`src/rtl/timer_event_ctrl.sv`:
```
// Timer done/done_ack consumer: counts expiries, acknowledges them and coalesces them into an irq.
// Optional TIMER_EVT_OVERRUN_EN adds an overrun flag for threshold crossings while irq is pending.
module timer_event_ctrl #(
  parameter int unsigned CW          = 8,
  parameter int unsigned ACK_TIMEOUT = 16
) (
  input  logic          clk,
  input  logic          rst,
  input  logic          done,
  output logic          done_ack,
  input  logic          irq_en,
  input  logic [CW-1:0] irq_threshold,
  input  logic          irq_ack,
  input  logic          clr_count,
  output logic [CW-1:0] event_count,
  output logic          irq,
  output logic          busy,
  output logic          fault
`ifdef TIMER_EVT_OVERRUN_EN
  ,
  output logic          overrun
`endif
);

  localparam int unsigned TW = $clog2(ACK_TIMEOUT);
  localparam logic [TW-1:0] TMO_LAST = TW'(ACK_TIMEOUT - 1);

  typedef enum logic [1:0] {IDLE, ACK, HOLDOFF, FAULT} state_t;

  state_t        state, next_state;
  logic [TW-1:0] tmo_cnt, tmo_d;
  logic          done_ack_d, busy_d, fault_d, evt;

  logic [CW-1:0] coal_cnt, coal_d, thr_eff;
  logic [CW:0]   coal_sum;
  logic          thr_hit, irq_set;

  always_ff @(posedge clk or posedge rst) begin
    if (rst) begin
      state    <= IDLE;
      tmo_cnt  <= '0;
      done_ack <= 1'b0;
      busy     <= 1'b0;
      fault    <= 1'b0;
    end else begin
      state    <= next_state;
      tmo_cnt  <= tmo_d;
      done_ack <= done_ack_d;
      busy     <= busy_d;
      fault    <= fault_d;
    end
  end

  always_comb begin
    next_state = state;
    unique case (state)
      IDLE:    if (done) next_state = ACK;
      ACK: begin
        if (!done)                   next_state = HOLDOFF;
        else if (tmo_cnt == TMO_LAST) next_state = FAULT;
      end
      HOLDOFF: next_state = IDLE;
      FAULT:   if (clr_count) next_state = IDLE;
      default: next_state = IDLE;
    endcase
  end

  // Registered outputs are decoded from next_state so they change on the same edge as the state.
  always_comb begin
    evt        = (state == IDLE) && done;
    done_ack_d = (next_state == ACK);
    busy_d     = (next_state != IDLE);
    fault_d    = (next_state == FAULT);
    tmo_d      = ((state == ACK) && (next_state == ACK)) ? tmo_cnt + 1'b1 : '0;
  end

  // A threshold lowered below the pending count is simply a hit on the next edge.
  always_comb begin
    thr_eff  = (irq_threshold == '0) ? CW'(1) : irq_threshold;
    coal_sum = {1'b0, coal_cnt} + {{CW{1'b0}}, evt};
    thr_hit  = (coal_sum >= {1'b0, thr_eff});
    irq_set  = thr_hit && irq_en;
    if (!thr_hit)    coal_d = coal_sum[CW-1:0];
    else if (irq_en) coal_d = '0;
    else             coal_d = thr_eff;
  end

  always_ff @(posedge clk or posedge rst) begin
    if (rst) begin
      event_count <= '0;
      coal_cnt    <= '0;
      irq         <= 1'b0;
    end else begin
      if (clr_count) event_count <= '0;
      else if (evt)  event_count <= event_count + 1'b1;
      coal_cnt <= coal_d;
      irq      <= irq_set | (irq & ~irq_ack);
    end
  end

`ifdef TIMER_EVT_OVERRUN_EN
  always_ff @(posedge clk or posedge rst) begin
    if (rst) overrun <= 1'b0;
    else     overrun <= (irq_set & irq) | (overrun & ~irq_ack);
  end
`endif

endmodule
```
`config.mk`:
```
export PLATFORM = asap7
export DESIGN_NAME = timer_event_ctrl
export DESIGN_NICKNAME = d
export VERILOG_FILES = /design/src/rtl/timer_event_ctrl.sv
export SDC_FILE = /design/constraint.sdc
export NUM_CORES = 1
export LEC_CHECK = 0
export ABC_AREA = 1
export BUFFER_PORTS_ARGS = -buffer_cell BUFx2_ASAP7_75t_R
export CELL_PAD_IN_SITES_DETAIL_PLACEMENT = 0
export CELL_PAD_IN_SITES_GLOBAL_PLACEMENT = 1
export CORE_AREA = 1.5 1.5 9.4 9.6
export CORNER = TC
export CTS_BUF_LIST = BUFx2_ASAP7_75t_R BUFx4_ASAP7_75t_R BUFx8_ASAP7_75t_R
export DETAILED_ROUTE_END_ITERATION = 7
export DIE_AREA = 0 0 10.9 11.1
export GPL_TIMING_DRIVEN = 0
export PLACE_DENSITY_LB_ADDON = 0.15
export SLEW_MARGIN = 20
export SYNTH_ARGS = -nofsm -noshare
export SYNTH_HDL_FRONTEND = slang
export SYNTH_SLANG_ARGS = --single-unit
```
`constraint.sdc`:
```
# times in ps, capacitances in fF
create_clock -name clk -period 420 [get_ports clk]
set_input_delay 0 -clock clk [delete_from_list [all_inputs] [get_ports clk]]
set_output_delay 0 -clock clk [all_outputs]
set_load 1 [all_outputs]
```
# After elaboration in Yosys (flattened, before gate mapping)
# Cells that the tools add are included.
# W data, S select, Z words.
# classes
n_addsub	3
n_lt_le_gt_ge	1
n_eq_ne	6
mux	11
n_bitwise	3
reduce_logical	7
# op_table
cell	n
$mux W8	5
$add A8 B1 Y9	1
$ge A9 B8 Y1	1
$add A8 B1 Y8 const B	1
$logic_not A8 Y1	1
$mux W2	4
$pmux W2 S4	1
$eq A2 B2 Y1 const B	3
$add A4 B1 Y4 const B	1
$eq A2 B1 Y1 const B	2
$eq A4 B4 Y1 const B	1
$mux W4	1
$reduce_bool A2 Y1	2
$logic_and A1 B1 Y1	3
$logic_not A2 Y1	1
$and A1 B1 Y1	1
$not A1 Y1	1
$or A1 B1 Y1	1
# totals
register_bits	26
in_bits	14
out_inout_bits	12
wordCells	39

# Depth between registers and ports, before layout
# Gate-level depths: netlist of run 1.
# depth
depth_word	7
mapped_depth	13
ltp_nobuf	12

# Worst setup path after synthesis of run 1
# No wires, ideal clock.
# synth_path
path_kind	reg-to-reg
from	reg state[1]
to	reg coal_cnt[0]
setup_time_ps	23.4
t_arrival_ps	347.4
required_ps	396.6
slack_ps	49.2
stages_incl_launch_ff	13
path_buffers	1
period_less_slack_ps	370.8
cell_sequence	DFFASRHQNx1 -> NAND2x2 -> NOR2x2 -> NAND3x2 -> OAI21x1 -> NAND2x2 -> NOR2x2 -> NOR2x2 -> OAI21x1 -> BUFx6f -> AOI21x1 -> NAND2x1 -> NAND2x1
# synth_via
elab_chain_cells	5
# synth_rtl
element	line	rtl
start: declaration	30	state_t state, next_state;
start signal: assignment	46	state <= next_state;
$logic_not A2 Y1 *	70	evt = (state == IDLE) && done;
$logic_and A1 B1 Y1 *	70	
$add A8 B1 Y9 *	80	coal_sum = {1'b0, coal_cnt} + {{CW{1'b0}}, evt};
$ge A9 B8 Y1	81	thr_hit = (coal_sum >= {1'b0, thr_eff});
$mux W8 *	83	if (!thr_hit) coal_d = coal_sum[CW-1:0];
net coal_d[0]	34	logic [CW-1:0] coal_cnt, coal_d, thr_eff;
end signal: assignment	96	coal_cnt <= coal_d;
end: declaration	34	
# Mark *: on every way through the listed nets, which the timed path passes. The rest lies on a longest branch.
# A chain may end at the register's enable or synchronous reset.

# Worst setup path after layout of run 1
# layout_path
from	reg state[1]
to	reg coal_cnt[5]
# The elaborated chain is that of the path after synthesis.

==> results of run 1 <==
## metal layers
metal / part of all wire / track usage / vias to the layer above
M6: 0 / 0 / 0
M1: - / - / 817
M2: 0.41 / 0.110 / 1044
M7: 0 / 0 / -
M3: 0.51 / 0.106 / 58
M5: 0.027 / 0.0168 / 0
M4: 0.055 / 0.0114 / 11
## tightest hold or removal path, cell delays in order
cell and delay, ps:
BUFx2 13, BUFx2 29, NOR2x1 18, OAI21x1 8, NAND2x1 8
## final timing paths
check	endpoint	slack (ps)	cells past startpoint
worst max-delay path	coal_cnt[5]	31	12
max in group asynchronous	coal_cnt[1]	367	3
worst max register to register	coal_cnt[5]	31	12
min in group asynchronous	coal_cnt[6]	11	3
worst min register to register	tmo_cnt[3]	55	1
worst min-delay path	coal_cnt[4]	3	5
## through the flow
stage          instance area [um2]  std cells  total power, uW
6_report                      34.9        361              281
3_3_place_gp                  32.5        328              242
5_1_grt                       34.9        361              295
4_1_cts                       34.8        360              280
2_1_floorplan                 29.1        247              225
3_5_place_dp                  32.5        328              243
## flip-flops by register name (all words and copies together) (netlist names)
| signal | flops |
|---|---|
| busy | 1 |
| state | 2 |
| coal_cnt | 8 |
| fault | 1 |
| irq | 1 |
| done_ack | 1 |
| event_count | 8 |
| tmo_cnt | 4 |
## report_power, final
part / internal, uW / switching (uW)
clock network: 8.48 / 22.7
logic: 62.2 / 98.6
registers: 72.5 / 16.9
## logic make-up after synthesis
logic type               after synthesis  synth area share
AO/OA/AOI/OAI                         42             0.168
XOR/XNOR                               2            0.0115
adder cells (fa/ha/maj)                1           0.00521
buffers and inverters                 51            0.0890
flip-flops                            26             0.352
other                                  1           0.00156
AND/OR/NAND/NOR                       99             0.373
## final cells by class
cell class / count / share of cell area
multi-input combinational: 144 / 0.447
tie: 26 / 0.0325
timing repair buffer: 52 / 0.111
buffer: 4 / 0.0108
clock inverter: 1 / 0.00209
inverter: 47 / 0.0605
tap: 58 / 0.0484
sequential: 26 / 0.282
clock buffer: 3 / 0.00626
## timing repair
action | in CTS | in global routing
hold buffers | 28 | 0
setup endpoints to repair | 0 | 8
resized for setup | 0 | 0
setup buffers | 0 | 1
endpoints found under the hold margin | 37 | 0
## cell usage after synthesis
library cell | number | area, um2
OR3x1 | 4 | 0.350
AND2x2 | 7 | 0.612
NAND3x1 | 6 | 0.962
NAND2x2 | 4 | 0.583
BUFx2 | 2 | 0.146
TIEHIx1 | 1 | 0.0437
AND3x2 | 1 | 0.102
BUFx6f | 1 | 0.146
NOR3x1 | 2 | 0.321
INVx1 | 45 | 1.97
OA21x2 | 6 | 0.612
AND3x1 | 8 | 0.700
DFFASRHQNx1 | 26 | 9.86
NOR2x1 | 20 | 1.75
NAND3x2 | 2 | 0.583
XOR2x2 | 2 | 0.321
BUFx3 | 1 | 0.0875
AND4x2 | 1 | 0.117
INVx4 | 1 | 0.0875
INVx2 | 1 | 0.0583
NOR2x2 | 5 | 0.729
MAJx3 | 1 | 0.146
NAND2x1 | 34 | 2.97
NOR3x2 | 1 | 0.292
AOI21x1 | 11 | 1.28
AO21x1 | 4 | 0.350
OR4x2 | 1 | 0.117
OR2x2 | 3 | 0.262
OAI21x1 | 21 | 2.45
==> results.cfg, run 1 <==
[synth]
synth.cell_area_um2 = 28.0
syn_area_per_cell_um2 = 0.126
synthDistinctLibCells = 29
ys_seq_elements = 26
yosysWarningCount = 1
yosysSeqAreaShare = 0.352
synthCells = 222

[setup_path]
crit_required_ps = 461
path_common_cell = NOR2x2
rr_startpoint = state[1]
cp_cell_sequence = NAND2x2, NOR2x2, NAND3x2, OAI21x1, NAND2x2, NOR2x2, NOR2x2, NAND2x1, AOI21x1, OAI21x1, BUFx2, NAND2x1
cp-end-kind = flip-flop
critPathSlowestCell = DFFASRHQNx1
crit_fanout = 8
cp_top_family = simple AND/OR/NAND/NOR gates
cp.arrival_ps = 431
path_buf_inv = 1
cp-start-kind = flip-flop
slowest_delay_ps = 93
critical_path_class = flip-flop to flip-flop
startpoint = state[1]

[placed_design]
dp_hpwl_um = 374
gp_congestion = 0.508
io_buffers = 23
pre_cts_ws_ps = 14.4

[routing]
routed_via_density = 5.35
ant_nets = 0
wl_m4_um = 26
m3WireLength_um = 242
routed_wirelength_um = 476
drc = 0
vias = 1930
wl_m2_um = 194
first_pass_iters = 2
routedWlPerCell_um = 1.32
drt_iter0_markers = 11

[clock_tree]
clk_pin_slew_ps = 47
cts_tree = built
insertion_delay_ps = 52
cts.sinks = 26
clk_path_buf_depth = 2
cts-buffers-inserted = 3
ctsHtreeMaxLevel = 1
cts_root_buf = BUFx2

[timing]
finalCritPeriodShare = 0.927
fin_tns_setup_ps = 0
hold_slack_ps = 3.50
period_needed_ps = 389
maxSlewViolCount = 0
tightestPinTransition_ps = 218
fin_worst_skew_ps = 6.32
slew-limit-headroom = 0.318
grt_setup_unrepaired = no
setup_viol = 0
max_freq_mhz = 2570
hold_viol_final = 0
setup_ws_ps = 30.5

[floorplanning]
initial_utilization = 0.454
die_h_um = 11.1
fp.coreArea_um2 = 61.7
die_w_um = 10.9
pin_count = 26
row_count = 29
dieArea_um2 = 121

[global_routing]
grt_pass1_wl_um = 816
grt_overflow = 0
grt_max_degree = 27
first_global_vias = 1898
track_usage = 0.0506

[layout]
layout_common_cells = 56 x BUFx2, 45 x INVx1, 34 x NAND2x1, 26 x DFFASRHQNx1, 26 x TIEHIx1
nets = 318
syn_to_final_growth_pct = 24.8
drive_gt1_frac = 0.317
layout_commonest_cell = BUFx2
fin_util = 0.566
n_antenna_cell = 0
nFillCells = 373
layout.area.seq_um2 = 9.86
multi_input_area_um2 = 15.6

[hold_path]
hp-class = primary input to flip-flop
min-delay-start = irq_en

[flow_run]
drv_cap = 0

[status]
status = complete, no violations

[pwr]
cellPowerDensity_nw_per_um2 = 8050
irDropWorstVdd_mv = 1.54
p_leak_uw = 0.0236
(Power assumes the default switching activity.)
==> run 2: changes to the inputs <==
==> constraint.sdc (replaced) <==
# times in ps, capacitances in fF
create_clock -name clk -period 420 [get_ports clk]
set_input_delay 21 -clock clk [delete_from_list [all_inputs] [get_ports clk]]
set_output_delay 21 -clock clk [all_outputs]
set_load 1 [all_outputs]
==> run 2 against run 1 <==
Compared with the run above:
- combinational power decreased by 2%
- largest power group unchanged
- via count decreased by 5.4%
- setup slack improved by 4.6 ps
- flip-flop and latch count unchanged
- wire length decreased by 5.0%
- hold slack got worse by 0.82 ps
- die area unchanged
- sequential power about the same
- final area decreased by 4.5%
==> results.cfg, run 2 (synthesis gave the netlist of run 1 again) <==
[layout]
layout_common_cells = 45 x INVx1, 34 x NAND2x1, 33 x BUFx2, 26 x DFFASRHQNx1, 26 x TIEHIx1
fin_util = 0.540
drive_gt1_frac = 0.263
n_antenna_cell = 0
nFillCells = 367
layout_commonest_cell = INVx1
nets = 296
syn_to_final_growth_pct = 19.1
top_regs = coal_cnt: 8 flops, event_count: 8 flops, tmo_cnt: 4 flops

[timing]
maxSlewViolCount = 0
hold_slack_ps = 2.68
tightestPinTransition_ps = 217
fin_tns_setup_ps = 0
max_freq_mhz = 2600
fin_worst_skew_ps = 6.25
grt_setup_unrepaired = no
period_needed_ps = 385
setup_ws_ps = 35.1
hold_viol_final = 0
finalCritPeriodShare = 0.916
slew-limit-headroom = 0.320
setup_viol = 0

[setup_path]
crit_required_ps = 453
cp-start-kind = flip-flop
cp-end-kind = flip-flop
critPathSlowestCell = DFFASRHQNx1
crit_fanout = 9
r2r_slack_ps = 35
critical_path_class = flip-flop to flip-flop
cp_cell_sequence = NAND2x2, NOR2x2, NAND3x2, OAI21x1, NAND2x2, NOR2x2, NOR2x2, OAI21x1, BUFx6f, AOI21x1, BUFx6f, NAND2x1, NAND2x1
slowest_delay_ps = 93
cp.arrival_ps = 418
path_common_cell = NOR2x2

[pwr]
irDropWorstVdd_mv = 1.54
total_power_uw = 277
p_leak_uw = 0.0218
cellPowerDensity_nw_per_um2 = 8320

[clock_tree]
insertion_delay_ps = 52
clk_pin_slew_ps = 47
clk_path_buf_depth = 2
ctsHtreeMaxLevel = 1
cts.sinks = 26
cts-buffers-inserted = 3
cts_tree = built
cts_root_buf = BUFx2

[routing]
vias = 1825
routed_via_density = 5.38
drc = 0
routedWlPerCell_um = 1.33
drt_iter0_markers = 15
ant_nets = 0
first_pass_iters = 2
routed_wirelength_um = 452

[floorplanning]
row_count = 29
pin_count = 26
dieArea_um2 = 121
die_h_um = 11.1
die_w_um = 10.9
fp.coreArea_um2 = 61.7
initial_utilization = 0.454

[hold_path]
hp-class = primary input to flip-flop

[global_routing]
grt_max_degree = 27
first_global_vias = 1764
grt_pass1_wl_um = 762
grt_overflow = 0
track_usage = 0.0476

[placed_design]
gp_congestion = 0.508
pre_cts_ws_ps = 14.4
dp_hpwl_um = 374
io_buffers = 23

[status]
status = complete, no violations

[flow_run]
drv_cap = 0
## run 2: changes by cell type in the layout (fill, tap and decap cells not counted), sizes merged
cell,delta
BUF,-22
## run 2: report_power, final
group	internal, uW	switching (uW)
clock network	8.48	22.7
logic	59.7	97.3
registers	72.5	16.9
total	141	137
## run 2: worst max-delay path: cells and delay by family, from the launching register on
kind / cells / cell delay [ps]
and+or+nand+nor: 8 / 165
buffers and inverters: 2 / 49
AOI/OAI and AO/OA: 3 / 54
DFF: 1 / 93
## run 2: through the flow
step	cell area (um2)	std cells
detailed placement	32.5	328
floorplan	29.1	247
finish	33.4	339
CTS	33.1	337
global placement	32.5	328
global route	33.4	339
## run 2: layout make-up
cell class / count / area, um2 / area share
plain buffers: 4 / 0.379 / 0.0114
clock buffers: 3 / 0.219 / 0.00656
clock inverters: 1 / 0.0729 / 0.00219
inverters: 47 / 2.11 / 0.0634
multi-input cells: 144 / 15.6 / 0.468
flip-flops and latches: 26 / 9.86 / 0.295
well taps: 58 / 1.69 / 0.0507
tie cells: 26 / 1.14 / 0.0341
repair buffers: 30 / 2.27 / 0.0682
## run 2: repair_timing
item                       in CTS  in global routing
hold buffers                    5                  0
gates resized for setup         0                  0
setup buffers                   0                  2
hold endpoints to repair        8                  0
setup endpoints to repair       0                  7
## run 2: layer usage
metal	global-route usage	wire, um	share of wire	vias to the layer above
M1	-	-	-	773
M2	0.106	187	0.41	984
M3	0.0955	221	0.49	57
M4	0.0137	31	0.069	11
M5	0.0162	12	0.027	0
M6	0	0	0	0
M7	0	0	0	-
## run 2: path summary, 6_finish.rpt
check,start,endpoint,cells after the start
setup / recovery,state[1],coal_cnt[1],13
hold / removal,irq_threshold[6],coal_cnt[6],5
setup reg to reg,state[1],coal_cnt[1],13
hold reg to reg,tmo_cnt[3],tmo_cnt[3],1
max in group asynchronous,rst,coal_cnt[1],2
min in group asynchronous,rst,coal_cnt[6],2
